## src/rtl/pipeline_pkg.sv

```systemverilog
// Shared pipeline-control definitions: hazard FSM state encoding, the canonical NOP
// instruction and the register-address width.
package pipeline_pkg;

    localparam int          REG_ADDR_W = 5;
    localparam logic [31:0] NOP_INSTR  = 32'h00000013;

    typedef enum logic [1:0] {
        RUN      = 2'd0,
        FLUSH    = 2'd1,
        MEM_WAIT = 2'd2
    } hazard_state_e;

endpackage

```

## src/rtl/load_use_detect.sv

```systemverilog
// Combinational load-use hazard compare between the load in EX and the operands
// read by the instruction in ID.
module load_use_detect
    import pipeline_pkg::*;
(
    input  logic [REG_ADDR_W-1:0] rs1_i,
    input  logic [REG_ADDR_W-1:0] rs2_i,
    input  logic                  uses_rs1_i,
    input  logic                  uses_rs2_i,
    input  logic                  mem_read_i,
    input  logic [REG_ADDR_W-1:0] rd_i,
    output logic                  lu_o
);

    // x0 is hard-wired to zero, so a load targeting it can never create a hazard.
    always_comb begin
        lu_o = mem_read_i && (rd_i != '0) &&
               ((uses_rs1_i && (rd_i == rs1_i)) || (uses_rs2_i && (rd_i == rs2_i)));
    end

endmodule

```

## src/rtl/hazard_ctrl_unit.sv

```systemverilog
// IF/ID and PC sequencing for the 5-stage core: load-use stalls, imem waits and
// branch flushes. Define HAZARD_PERF_CNT_EN to add stall/flush performance counters.
module hazard_ctrl_unit
    import pipeline_pkg::*;
#(
    parameter int unsigned FLUSH_CYCLES = 1,
    parameter int unsigned MEM_TIMEOUT  = 255
) (
    input  logic                  clock,
    input  logic                  reset,
    input  logic [REG_ADDR_W-1:0] id_rs1,
    input  logic [REG_ADDR_W-1:0] id_rs2,
    input  logic                  id_uses_rs1,
    input  logic                  id_uses_rs2,
    input  logic                  ex_mem_read,
    input  logic [REG_ADDR_W-1:0] ex_rd,
    input  logic                  ex_branch_taken,
    input  logic                  imem_ready,
    output logic                  pc_write,
    output logic                  if_id_write,
    output logic                  if_id_flush,
    output logic                  id_ex_bubble,
    output logic                  mem_timeout_err
`ifdef HAZARD_PERF_CNT_EN
    ,
    output logic [31:0]           stall_cycles,
    output logic [31:0]           flush_cycles
`endif
);

    localparam logic [2:0] FLUSH_RELOAD = 3'(FLUSH_CYCLES - 1);
    localparam logic [7:0] TIMEOUT_CNT  = 8'(MEM_TIMEOUT);

    hazard_state_e state_q, state_d;
    logic [2:0]    flush_cnt_q, flush_cnt_d;
    logic [7:0]    wait_cnt_q, wait_cnt_d;
    logic          pending_flush_q, pending_flush_d;
    logic          err_q, err_d;
    logic          lu;
    logic          enter_flush;

    load_use_detect u_lu (
        .rs1_i      (id_rs1),
        .rs2_i      (id_rs2),
        .uses_rs1_i (id_uses_rs1),
        .uses_rs2_i (id_uses_rs2),
        .mem_read_i (ex_mem_read),
        .rd_i       (ex_rd),
        .lu_o       (lu)
    );

    always_comb begin
        state_d         = state_q;
        flush_cnt_d     = flush_cnt_q;
        wait_cnt_d      = wait_cnt_q;
        pending_flush_d = pending_flush_q;
        enter_flush     = 1'b0;
        pc_write        = 1'b1;
        if_id_write     = 1'b1;
        if_id_flush     = 1'b0;
        id_ex_bubble    = 1'b0;

        case (state_q)
            RUN: begin
                if (ex_branch_taken) begin
                    enter_flush = 1'b1;
                end else if (!imem_ready) begin
                    pc_write     = 1'b0;
                    if_id_write  = 1'b0;
                    id_ex_bubble = 1'b1;
                    state_d      = MEM_WAIT;
                    wait_cnt_d   = 8'd1;
                end else if (lu) begin
                    pc_write     = 1'b0;
                    if_id_write  = 1'b0;
                    id_ex_bubble = 1'b1;
                end
            end
            FLUSH: begin
                if_id_flush  = 1'b1;
                id_ex_bubble = 1'b1;
                pc_write     = imem_ready;
                if (ex_branch_taken) begin
                    flush_cnt_d = FLUSH_RELOAD;
                end else if (imem_ready) begin
                    flush_cnt_d = flush_cnt_q - 3'd1;
                    if (flush_cnt_q == 3'd1) state_d = RUN;
                end
            end
            MEM_WAIT: begin
                pc_write     = ex_branch_taken;
                if_id_write  = 1'b0;
                id_ex_bubble = 1'b1;
                if (imem_ready) begin
                    wait_cnt_d      = 8'd0;
                    pending_flush_d = 1'b0;
                    state_d         = RUN;
                    if (pending_flush_q || ex_branch_taken) enter_flush = 1'b1;
                end else begin
                    if (ex_branch_taken) pending_flush_d = 1'b1;
                    if (wait_cnt_q != TIMEOUT_CNT) wait_cnt_d = wait_cnt_q + 8'd1;
                end
            end
            default: state_d = RUN;
        endcase

        // A deferred branch from MEM_WAIT replays exactly the RUN-state branch entry.
        if (enter_flush) begin
            pc_write     = 1'b1;
            if_id_write  = 1'b1;
            if_id_flush  = 1'b1;
            id_ex_bubble = 1'b1;
            flush_cnt_d  = FLUSH_RELOAD;
            state_d      = (FLUSH_CYCLES > 1) ? FLUSH : RUN;
        end

        err_d = err_q || (wait_cnt_d == TIMEOUT_CNT);

        if (reset) begin
            pc_write     = 1'b0;
            if_id_write  = 1'b0;
            if_id_flush  = 1'b1;
            id_ex_bubble = 1'b1;
        end
    end

    always_ff @(posedge clock) begin
        if (reset) begin
            state_q         <= RUN;
            flush_cnt_q     <= 3'd0;
            wait_cnt_q      <= 8'd0;
            pending_flush_q <= 1'b0;
            err_q           <= 1'b0;
        end else begin
            state_q         <= state_d;
            flush_cnt_q     <= flush_cnt_d;
            wait_cnt_q      <= wait_cnt_d;
            pending_flush_q <= pending_flush_d;
            err_q           <= err_d;
        end
    end

    assign mem_timeout_err = err_q;

`ifdef HAZARD_PERF_CNT_EN
    logic [31:0] stall_cnt_q, flush_cycles_q;

    always_ff @(posedge clock) begin
        if (reset) begin
            stall_cnt_q    <= 32'd0;
            flush_cycles_q <= 32'd0;
        end else begin
            if (!pc_write && !if_id_flush) stall_cnt_q <= stall_cnt_q + 32'd1;
            if (if_id_flush) flush_cycles_q <= flush_cycles_q + 32'd1;
        end
    end

    assign stall_cycles = stall_cnt_q;
    assign flush_cycles = flush_cycles_q;
`endif

endmodule
```

## config.mk

```make
export PLATFORM = ihp-sg13g2
export DESIGN_NAME = hazard_ctrl_unit
export DESIGN_NICKNAME = d
export VERILOG_FILES = /design/src/rtl/pipeline_pkg.sv /design/src/rtl/load_use_detect.sv /design/src/rtl/hazard_ctrl_unit.sv
export SDC_FILE = /design/constraint.sdc
export NUM_CORES = 1
export LEC_CHECK = 0
export BUFFER_PORTS_ARGS = -buffer_cell sg13g2_buf_2
export CAP_MARGIN = 5
export CORE_AREA = 24 24 87 90
export DETAILED_ROUTE_END_ITERATION = 8
export DIE_AREA = 0 0 111 114
export PLACE_DENSITY = 0.69
export SYNTH_ARGS = -nofsm -noshare
export SYNTH_HDL_FRONTEND = slang
export SYNTH_SLANG_ARGS = --single-unit
```

## constraint.sdc

```tcl
create_clock -name clock -period 2.09 [get_ports clock]
set_input_delay 0.3135 -clock clock [delete_from_list [all_inputs] [get_ports clock]]
set_output_delay 0.3135 -clock clock [all_outputs]
set_load 0.02 [all_outputs]
```

==> summary.md, run 1 <==
| Metric | Value |
|---|---|
| Drt first pass iters | `4` |
| Yosys cell types | `27` |
| WS Path Type | `primary input to primary output` |
| Grt Metal2 use | `0.0929` |
| Metal4 Resource Use GR | `0` |
| Slowest stage cell, crit path | `nor4_1` |
| Top cell type's share of synthesized area | `0.351` |
| Synth Warn # | `1` |
| Worst Setup Slack, final | `0.624 ns` |
| Simple-gate share of the synthesized area | `0.303` |
| Slew margin rel. | `0.909` |
| Outcome | `completed` |
| ANT cells | `0` |
| Die area | `0.0127 sq mm` |
| Final nets | `174` |
| Post-synth top area cell | `dfrbpq_1` |
| CP bufs+invs | `2` |
| I/O pins | `27` |
| Mean cell area of the mapped netlist | `14.0 sq um` |
| Post-Place Setup Slack | `0.638 ns` |
| Critical Path Fanout Max | `3` |
| Req. time, crit path | `1.78 ns` |
| Top post-synthesis cells by area | `dfrbpq_1 35%, a21oi_1 8.3%, xor2_1 7.6%` |
| Tightest Pin Transition | `approximately 0.23 ns` |
| I/O Buffers | `26` |
| TritonCTS clock tree | `done` |
| Worst EP arrival | `1.15 ns` |
| Core area | `0.00380 sq mm` |
| Post-CTS Setup Bufs | `0` |
| H-tree levels | `1` |
| CP cell instances | `buf_2 > xor2_1 > nor4_1 > a22oi_1 > o21ai_1 > or3_1 > buf_2` |
| Worst-path clk slew | `0.06 ns` |
| Tmin final | `1.47 ns` |
| Most heavily used metal layer in global routing | `Metal2` |
| CP max stage delay | `between 0.15 and 0.2 ns` |
| Clock skew | `between 0.002 and 0.0025 ns` |
| Global-route wire length before repair | `~5500 um` |
| TAP cells | `0` |
| Min-delay worst type | `flip-flop to flip-flop` |
| Routability cong. | `0.582` |
| Area grow syn2layout | `20.6%` |
| Drt total wl | `3310 um` |
| Pin count of the biggest net entering global routing | `9` |
| Fillers | `236` |
| Max-cap violations | `0` |
| DPL Wire Length | `about 2800 um` |
| Post-synthesis compound-gate area fraction | `0.197` |
| Hold Vio Cnt, Final | `0` |
| Post-CTS sizing | `0` |
| P per Cell Area | `between 200 and 250 mW/mm^2` |
| TNS Setup | `0 ns` |
| Initial Util | `0.404` |
| Post-route ant nets | `0` |
| Most used cell, CP | `buf_2` |
| Root buf cell | `buf_2` |
| Final setup fails | `0` |
| Max frequency | `682 MHz` |
| Area of the mapped netlist | `0.00153 sq mm` |
| Share of cells above drive strength 1 | `0.199` |
| Max Transition Viols Final | `0` |
| Max-fanout violation count | `0` |
| Drc violations | `0` |
| Post-Synthesis Cells | `110` |
| DR vias/cell | `5.88` |
| Sequential fraction of the synthesis area | `0.351` |
| Vias in the first global route | `roughly 910` |
| VDD IR max | `1.43 mV` |
| Routed vias | `slightly below 900` |
| Hold Buf Count CTS | `0` |
| CP delay by family, top | `simple AND/OR/NAND/NOR gates` |
| Register bit total from synthesis | `11` |
| Iter 0 DRT Violations | `52` |
| Lkg Pwr | `approximately 130 nW` |
| Clock Sinks | `11` |
| Multiplexer share of the synthesized area | `0` |
| Unrepaired setup endpoints after global routing | `no` |
| XOR/XNOR Fraction of Synth Area | `0.0946` |
| Die X | `111 um` |
| Die height | `114 um` |
| Initial antenna violation count | `0` |
| Largest family of logic cells by synthesized area | `simple AND/OR/NAND/NOR gates` |
| Final worst path period share | `0.701` |
| Worst-Skew Late Latency | `0.17 ns` |
| Metal3 Resource Use GR | `0.0662` |
| WL per Instance | `between 20 and 25 um` |
| Clock buffer depth | `2` |
| CTS Buf Count | `3` |
| Row count | `16` |
| CP Capture Type | `primary output` |
| Total Routing Usage GR | `0.0389` |
| Global route overflow | `0` |
| Type of origin of the critical path | `primary input` |
## worst min-delay path: stages (launching register included)
cell      delay, ns
dfrbpq_1       0.20
nand2_1        0.04
o21ai_1        0.04
## synth_stat cells (all sizes together)
cell type and n:
or2 1, xnor2 2, xor2 8, a21o 1, nand2b 4, or3 1
nand3 5, nand2 8, a221oi 2, nor2b 4, and2 7, and4 2
buf 3, nor4 3, nand4 1, nor2 7, or4 1, nor3 4
inv 4, nand3b 2, a22oi 4, a21oi 14, dfrbpq 11, o21ai 10
tiehi 1
## layout make-up
| type | instances | area [sq um] | share of cell area |
|---|---|---|---|
| Multi-Input combinational cell | 91 | 913 | 0.493 |
| Sequential cell | 11 | 539 | 0.291 |
| Timing Repair Buffer | 30 | 265 | 0.143 |
| Tie cell | 11 | 79.8 | 0.0431 |
| Clock buffer | 3 | 27.2 | 0.0147 |
| Inverter | 4 | 21.8 | 0.0118 |
| Clock inverter | 1 | 5.44 | 0.00294 |
## power breakdown
group / switching (mW) / internal (mW)
sequential: 0.00308 / 0.286
clock: 0.0455 / 0.0302
combinational: 0.0329 / 0.0291
total: 0.0814 / 0.345
## layout by cell type (no fill, tap or decap), drive strengths merged
| cell type | Yosys | routed |
|---|---|---|
| a21o | 1 | 1 |
| a21oi | 14 | 14 |
| a221oi | 2 | 2 |
| a22oi | 4 | 4 |
| and2 | 7 | 7 |
| and4 | 2 | 2 |
| buf | 3 | 33 |
| dfrbpq | 11 | 11 |
| inv | 4 | 5 |
| nand2 | 8 | 8 |
| nand2b | 4 | 4 |
| nand3 | 5 | 5 |
| nand3b | 2 | 2 |
| nand4 | 1 | 1 |
| nor2 | 7 | 7 |
| nor2b | 4 | 4 |
| nor3 | 4 | 4 |
| nor4 | 3 | 3 |
| o21ai | 10 | 10 |
| or2 | 1 | 1 |
| or3 | 1 | 1 |
| or4 | 1 | 1 |
| tiehi | 1 | 11 |
| xnor2 | 2 | 2 |
| xor2 | 8 | 8 |
## cells by family after synthesis
| group | after synthesis |
|---|---|
| other | 1 |
| xor gates and xnor gates | 10 |
| DFF | 11 |
| AOI/OAI and AO/OA | 31 |
| buffers and inverters | 7 |
| and+or+nand+nor | 50 |
## final timing paths
| check | startpoint | end | slack (ns) | cells past startpoint |
|---|---|---|---|---|
| setup / recovery | ex_rd[4] | id_ex_bubble | 0.62 | 7 |
| hold / removal | mem_timeout_err$_SDFF_PP0_ | mem_timeout_err$_SDFF_PP0_ | 0.31 | 2 |
| setup reg to reg | state_q[1]$_SDFFE_PP0P_ | mem_timeout_err$_SDFF_PP0_ | 0.85 | 7 |
| hold reg to reg | mem_timeout_err$_SDFF_PP0_ | mem_timeout_err$_SDFF_PP0_ | 0.31 | 2 |
## registers in the layout (all words and copies together) (netlist names)
name,count
state_q,1
pending_flush_q,1
mem_timeout_err,1
wait_cnt_q,8
## through the flow
step           power, mW  cells   util  hold WS (ns)  instance area [sq um]
6_report           0.427    151  0.487         0.305                   1850
3_3_place_gp       0.354    147  0.478         0.284                   1820
3_5_place_dp       0.356    147  0.478         0.290                   1820
5_1_grt            0.444    151  0.487         0.336                   1850
4_1_cts            0.429    151  0.487         0.310                   1850
2_1_floorplan      0.332    120      -         0.272                   1610
## layer usage
metal,wire (um),part of all wire,vias up
Metal3,1680,0.51,16
Metal4,73,0.022,2
Metal1,-,-,471
Metal5,2,0.00060,-
Metal2,1550,0.47,399
No activity file was read; power rests on OpenSTA's default activity.
==> run 2: changes to the inputs <==
==> constraint.sdc (replaced) <==
create_clock -name clock -period 1.5 [get_ports clock]
set_input_delay 0.225 -clock clock [delete_from_list [all_inputs] [get_ports clock]]
set_output_delay 0.225 -clock clock [all_outputs]
set_load 0.02 [all_outputs]
==> run 2 against run 1 <==
  * Global-route usage down 0.12 points
  * Clock power up 35%
  * Register-to-register slack worse by 0.56 ns
  * Critical path depth unchanged
  * Utilization unchanged
  * Cell count unchanged
  * Clock-buffer cell count unchanged
  * Combinational power up 39%
  * First-iteration DRC count up 31%
  * Cell area unchanged
  * Highest routed layer is now Metal4
==> summary.md, run 2 (synthesis results as in run 1) <==
| Metric | Value |
|---|---|
| DPL Wire Length | `2810 um` |
| Max-cap violations | `0` |
| DR vias/cell | `5.73` |
| Initial Util | `0.404` |
| Seq pwr share | `0.682` |
| CP max stage delay | `0.17 ns` |
| Vias in the first global route | `roughly 870` |
| Slowest stage cell, crit path | `nor4_1` |
| Max reg flops | `8` |
| Req. time, crit path | `1.27 ns` |
| Clock buffer depth | `2` |
| Final setup fails | `0` |
| TNS Setup | `0 ns` |
| WS Path Type | `primary input to primary output` |
| Post-route ant nets | `0` |
| Final nets | `around 170` |
| Most common cell after layout, fill and taps aside | `buf_2` |
| Register area | `between 500 and 600 sq um` |
| Tmin final | `around 1.3 ns` |
| Unrepaired setup endpoints after global routing | `no` |
| Outcome | `completed` |
| Max Transition Viols Final | `0` |
| WL per Instance | `21.9 um` |
| Post-CTS sizing | `0` |
| Min-delay worst type | `primary input to flip-flop` |
| Cell Int Power | `481 uW` |
| H-tree levels | `1` |
| Hold Buf Count CTS | `0` |
| Drc violations | `0` |
| Worst EP arrival | `1.04 ns` |
| Initial antenna violation count | `0` |
| Worst-path clk slew | `0.07 ns` |
| Drt total wl | `3300 um` |
| CP Capture Type | `primary output` |
| Share of cells above drive strength 1 | `0.199` |
| CP cell instances | `buf_2 > xor2_1 > nor4_1 > a22oi_1 > o21ai_1 > or3_1 > buf_2` |
| Max-fanout violation count | `0` |
| Drt first pass iters | `4` |
| Most used cell, CP | `buf_2` |
| Area grow syn2layout | `20.6%` |
| Root buf cell | `buf_2` |
| Global-route wire length before repair | `5360 um` |
| ANT cells | `0` |
| TAP cells | `0` |
| I/O Buffers | `26` |
| Tot Pwr | `590 uW` |
| Hold Vio Cnt, Final | `0` |
| Core area | `about 0.0038 sq mm` |
| Type of origin of the critical path | `primary input` |
| Die X | `around 110 um` |
| Iter 0 DRT Violations | `a little under 70` |
| VDD IR max | `1.83 mV` |
| Pin count of the biggest net entering global routing | `9` |
| Crit path from | `ex_rd[1]` |
| Tightest Pin Transition | `0.257 ns` |
| Post-CTS Setup Bufs | `0` |
| CTS Buf Count | `3` |
| Lkg Pwr | `between 100 and 150 nW` |
| Sw Ratio | `0.185` |
| P per Cell Area | `approximately 320 mW/mm^2` |
| Total Routing Usage GR | `0.0377` |
| Final worst path period share | `0.840` |
| Worst-Skew Late Latency | `~0.16 ns` |
| Worst Hold Slack | `0.239 ns` |
| Die height | `between 100 and 150 um` |
| Reg2reg end | `mem_timeout_err$_SDFF_PP0_` |
| Global route overflow | `0` |
| Multi-input gate area | `913 sq um` |
| Clock share of power | `0.172` |
| Routability cong. | `between 0.5 and 0.6` |
| Most frequent cells in the layout | `29 x buf_2, 14 x a21oi_1, 11 x dfrbpq_1, 11 x tiehi, 10 x o21ai_1` |
| Logic pwr share | `0.146` |
| R2R depth | `5` |
| Fillers | `251` |
| Reg with most FFs | `wait_cnt_q` |
| Critical Path Fanout Max | `3` |
| Max frequency | `793 MHz` |
| I/O pins | `27` |
| Clock skew | `0.00345 ns` |
| Switching power | `between 100 and 150 uW` |
| Worst R2R Setup Slack | `0.29 ns` |
| Reg2reg start | `wait_cnt_q[0]$_SDFF_PP0_` |
| Worst Setup EP | `id_ex_bubble` |
| Clock Sinks | `11` |
| Die area | `0.0127 sq mm` |
| Routed vias | `865` |
| TritonCTS clock tree | `done` |
| Slew margin rel. | `0.897` |
| Row count | `16` |
[run 2: cell counts in the layout (fill, tap and decap cells not counted)]
No cell type changed its count.
[run 2: worst min path at each step]
stage,endpoint,from,depth (start not counted),slack (ns)
6_report,wait_cnt_q[2]$_SDFF_PP0_,reset,2,0.24
5_1_grt,wait_cnt_q[2]$_SDFF_PP0_,reset,2,0.24
4_1_cts,wait_cnt_q[2]$_SDFF_PP0_,reset,2,0.23
3_5_place_dp,mem_timeout_err$_SDFF_PP0_,mem_timeout_err$_SDFF_PP0_,2,0.29
3_3_place_gp,mem_timeout_err$_SDFF_PP0_,mem_timeout_err$_SDFF_PP0_,2,0.28
2_1_floorplan,pending_flush_q$_SDFFE_PP0P_,pending_flush_q$_SDFFE_PP0P_,2,0.27
[run 2: per-layer routing]
metal,share of wire,wire (um),vias to the layer above,global-route usage
Metal4,0.020,67,0,0
Metal2,0.48,1580,380,0.0868
Metal5,0,0,-,0
Metal3,0.50,1660,15,0.0665
Metal1,-,-,470,-
[run 2: cell type report]
cell class,instances,share of cell area
clock buffer,3,0.0147
tie,11,0.0431
multi-input combinational,91,0.493
sequential,11,0.291
timing repair buffer,30,0.143
inverter,4,0.0118
clock inverter,1,0.00294
[run 2: worst max-delay path, delay by kind of cell]
kind	cells	cell delay, ns
and+or+nand+nor	2	0.29
AOI/OAI and AO/OA	2	0.24
xor gates and xnor gates	1	0.11
buffers and inverters	2	0.18
[run 2: power groups by stage]
stage / Clock [mW] / Combinational (mW) / Sequential, mW
floorplan: 0 / 0.0533 / 0.409
global placement: 0 / 0.0837 / 0.410
detailed placement: 0 / 0.0856 / 0.410
CTS: 0.109 / 0.0859 / 0.402
global route: 0.120 / 0.0960 / 0.402
finish: 0.102 / 0.0860 / 0.403
[run 2: per-stage QoR]
stage	instance area (sq um)	setup WS, ns	utilization	std cells
finish	1850	0.239	0.487	151
global placement	1820	0.250	0.478	147
detailed placement	1820	0.246	0.478	147
floorplan	1610	0.424	-	120
global route	1850	0.141	0.487	151
CTS	1850	0.245	0.487	151
==> run 3: changes to the inputs <==
==> constraint.sdc (replaced) <==
create_clock -name clock -period 1.2 [get_ports clock]
set_input_delay 0.18 -clock clock [delete_from_list [all_inputs] [get_ports clock]]
set_output_delay 0.18 -clock clock [all_outputs]
set_load 0.02 [all_outputs]
==> run 3 against run 2 <==
  * Cell area is 7.1% higher
  * Routed wire length up 7.5%
  * Cell count is 1.3% higher
  * Global-route usage increased by 0.16 points
  * Flip-flop and latch count unchanged
  * First-iteration DRC count is 43% higher
  * Combinational power rose by 48%
  * Non-clock buffer count is 2 higher
  * Die area unchanged
  * Worst setup slack worse by 0.22 ns
  * Sequential power increased by 25%
  * Critical endpoint unchanged
  * Largest power group unchanged
==> summary.md, run 3 (synthesis results as in run 1) <==
| Metric | Value |
|---|---|
| Metal2 WL | `about 1700 um` |
| Root buf cell | `buf_2` |
| DR vias/cell | `about 6` |
| Most frequent cells in the layout | `25 x buf_2, 14 x a21oi_1, 11 x tiehi` |
| Routed vias | `~900` |
| Min-delay worst type | `primary input to flip-flop` |
| Worst EP arrival | `1.00 ns` |
| Slew margin rel. | `0.904` |
| Hold Buf Count CTS | `0` |
| TritonCTS clock tree | `done` |
| ANT cells | `0` |
| Lkg Pwr | `about 120 nW` |
| Req. time, crit path | `1.02 ns` |
| Max-cap violations | `0` |
| Die area | `~0.013 sq mm` |
| Critical Path Fanout Max | `3` |
| Area grow syn2layout | `29.1%` |
| Final core utilization | `0.521` |
| TAP cells | `0` |
| Fillers | `240` |
| P per Cell Area | `383 mW/mm^2` |
| CP Capture Type | `primary output` |
| Reg2reg end | `mem_timeout_err$_SDFF_PP0_` |
| Highest Signal Layer | `Metal5` |
| Hold Vio Cnt, Final | `0` |
| Slowest stage cell, crit path | `o21ai_1` |
| VDD IR max | `2.28 mV` |
| Worst-Skew Late Latency | `about 0.17 ns` |
| CP max stage delay | `between 0.15 and 0.2 ns` |
| TNS Setup | `0 ns` |
| Routability cong. | `0.578` |
| Hold Path Origin | `reset` |
| CP delay by family, top | `simple AND/OR/NAND/NOR gates` |
| Post-Place Setup Slack | `0.0320 ns` |
| Share of cells above drive strength 1 | `0.229` |
| Tightest Pin Transition | `0.240 ns` |
| Global-route wire length before repair | `roughly 5500 um` |
| Max-fanout violation count | `0` |
| CTS Buf Count | `3` |
| Initial antenna violation count | `0` |
| Reg with most FFs | `wait_cnt_q` |
| Clock skew | `roughly 0.0077 ns` |
| Tmin final | `1.18 ns` |
| DPL Wire Length | `between 2000 and 3000 um` |
| Die height | `114 um` |
| Worst Hold End | `wait_cnt_q[2]$_SDFF_PP0_` |
| Row count | `16` |
| Unrepaired setup endpoints after global routing | `yes` |
| Iter 0 DRT Violations | `97` |
| Pin count of the biggest net entering global routing | `8` |
| Die X | `approximately 110 um` |
| Core area | `0.00380 sq mm` |
| Most common cell after layout, fill and taps aside | `buf_2` |
| Initial Util | `0.404` |
| Worst Setup Slack, final | `0.0213 ns` |
| Worst R2R Setup Slack | `0.09 ns` |
| DR WL Metal3 | `~1700 um` |
| Outcome | `completed` |
| Max frequency | `848 MHz` |
| Final setup fails | `0` |
| Clock Sinks | `11` |
| Metal4 wire len | `122 um` |
| Drt total wl | `3550 um` |
| Worst-path clk slew | `approximately 0.07 ns` |
| R2R depth | `5` |
| Global route overflow | `0` |
| Vias in the first global route | `between 800 and 900` |
| H-tree levels | `1` |
| Final nets | `176` |
| Drt first pass iters | `4` |
| I/O pins | `27` |
| Max reg flops | `8` |
| Post-route ant nets | `0` |
| Type of origin of the critical path | `primary input` |
| Total Routing Usage GR | `0.0394` |
| Final worst path period share | `0.982` |
| Max Transition Viols Final | `0` |
| WS Path Type | `primary input to primary output` |
| CP cell instances | `buf_2 > xor2_1 > nor4_2 > a22oi_1 > o21ai_1 > or3_1 > buf_8` |
| I/O Buffers | `26` |
| CP bufs+invs | `2` |
| Clock buffer depth | `2` |
| Reg2reg start | `wait_cnt_q[2]$_SDFF_PP0_` |
| Worst hold stages | `2` |
| WL per Instance | `between 20 and 25 um` |
| Drc violations | `0` |
-- run 3: cell types whose count changed in the layout (fill, tap and decap cells not counted), moves of 2 or more --
| cell | before | now |
|---|---|---|
| nor4_2 | 0 | 3 |
| dfrbpq_1 | 11 | 9 |
| buf_2 | 29 | 25 |
| buf_8 | 0 | 3 |
| nor4_1 | 3 | 0 |
| buf_1 | 4 | 6 |
| dfrbpq_2 | 0 | 2 |
-- run 3: repair_timing --
action                     4_1_cts  5_1_grt
hold endpoints to repair         0        0
setup buffers                    0        1
gates resized for setup          0       10
setup endpoints to repair        0        5
-- run 3: final cells by class --
cell class,count,area [sq um],share of cell area
tie,11,79.8,0.0403
clock buffer,3,27.2,0.0137
timing repair buffer,32,359,0.181
sequential,11,543,0.274
clock inverter,1,5.44,0.00275
inverter,4,21.8,0.0110
multi-input combinational,91,945,0.477
-- run 3: worst reg2reg max path, delay by kind of cell (launching register included) --
kind             cells  stage delay, ns
flip-flops           1            0.24
AND/OR/NAND/NOR      3            0.55
AO/OA/AOI/OAI        2            0.18
-- run 3: where the power goes --
| part | switching, mW | internal [mW] |
|---|---|---|
| Combinational | 0.0630 | 0.0638 |
| Sequential | 0.00399 | 0.499 |
| Clock | 0.0761 | 0.0525 |
-- run 3: through the flow --
| step | power [mW] | hold WS, ns | area (sq um) | instances |
|---|---|---|---|---|
| final | 0.758 | 0.186 | 1980 | 153 |
| after global routing | 0.794 | 0.191 | 1980 | 153 |
| after CTS | 0.747 | 0.182 | 1860 | 152 |
| after detailed placement | 0.621 | 0.306 | 1830 | 148 |
| after global placement | 0.618 | 0.282 | 1830 | 148 |
| after floorplan | 0.577 | 0.272 | 1610 | 120 |
-- run 3: metal layers --
layer	track usage	up-vias
Metal5	0	-
Metal4	0	2
Metal3	0.0671	31
Metal2	0.0937	395
Metal1	-	474
-- run 3: how the worst max path moves through the flow --
stage,startpoint,endpoint,slack (ns),cells past startpoint
5_1_grt,ex_rd[4],id_ex_bubble,-0.03,7
3_5_place_dp,ex_rd[4],id_ex_bubble,0.03,7
4_1_cts,ex_rd[4],id_ex_bubble,0.03,7
3_3_place_gp,ex_rd[4],id_ex_bubble,0.04,7
6_report,ex_rd[4],id_ex_bubble,0.02,7
2_1_floorplan,ex_rd[4],pc_write,0.21,5
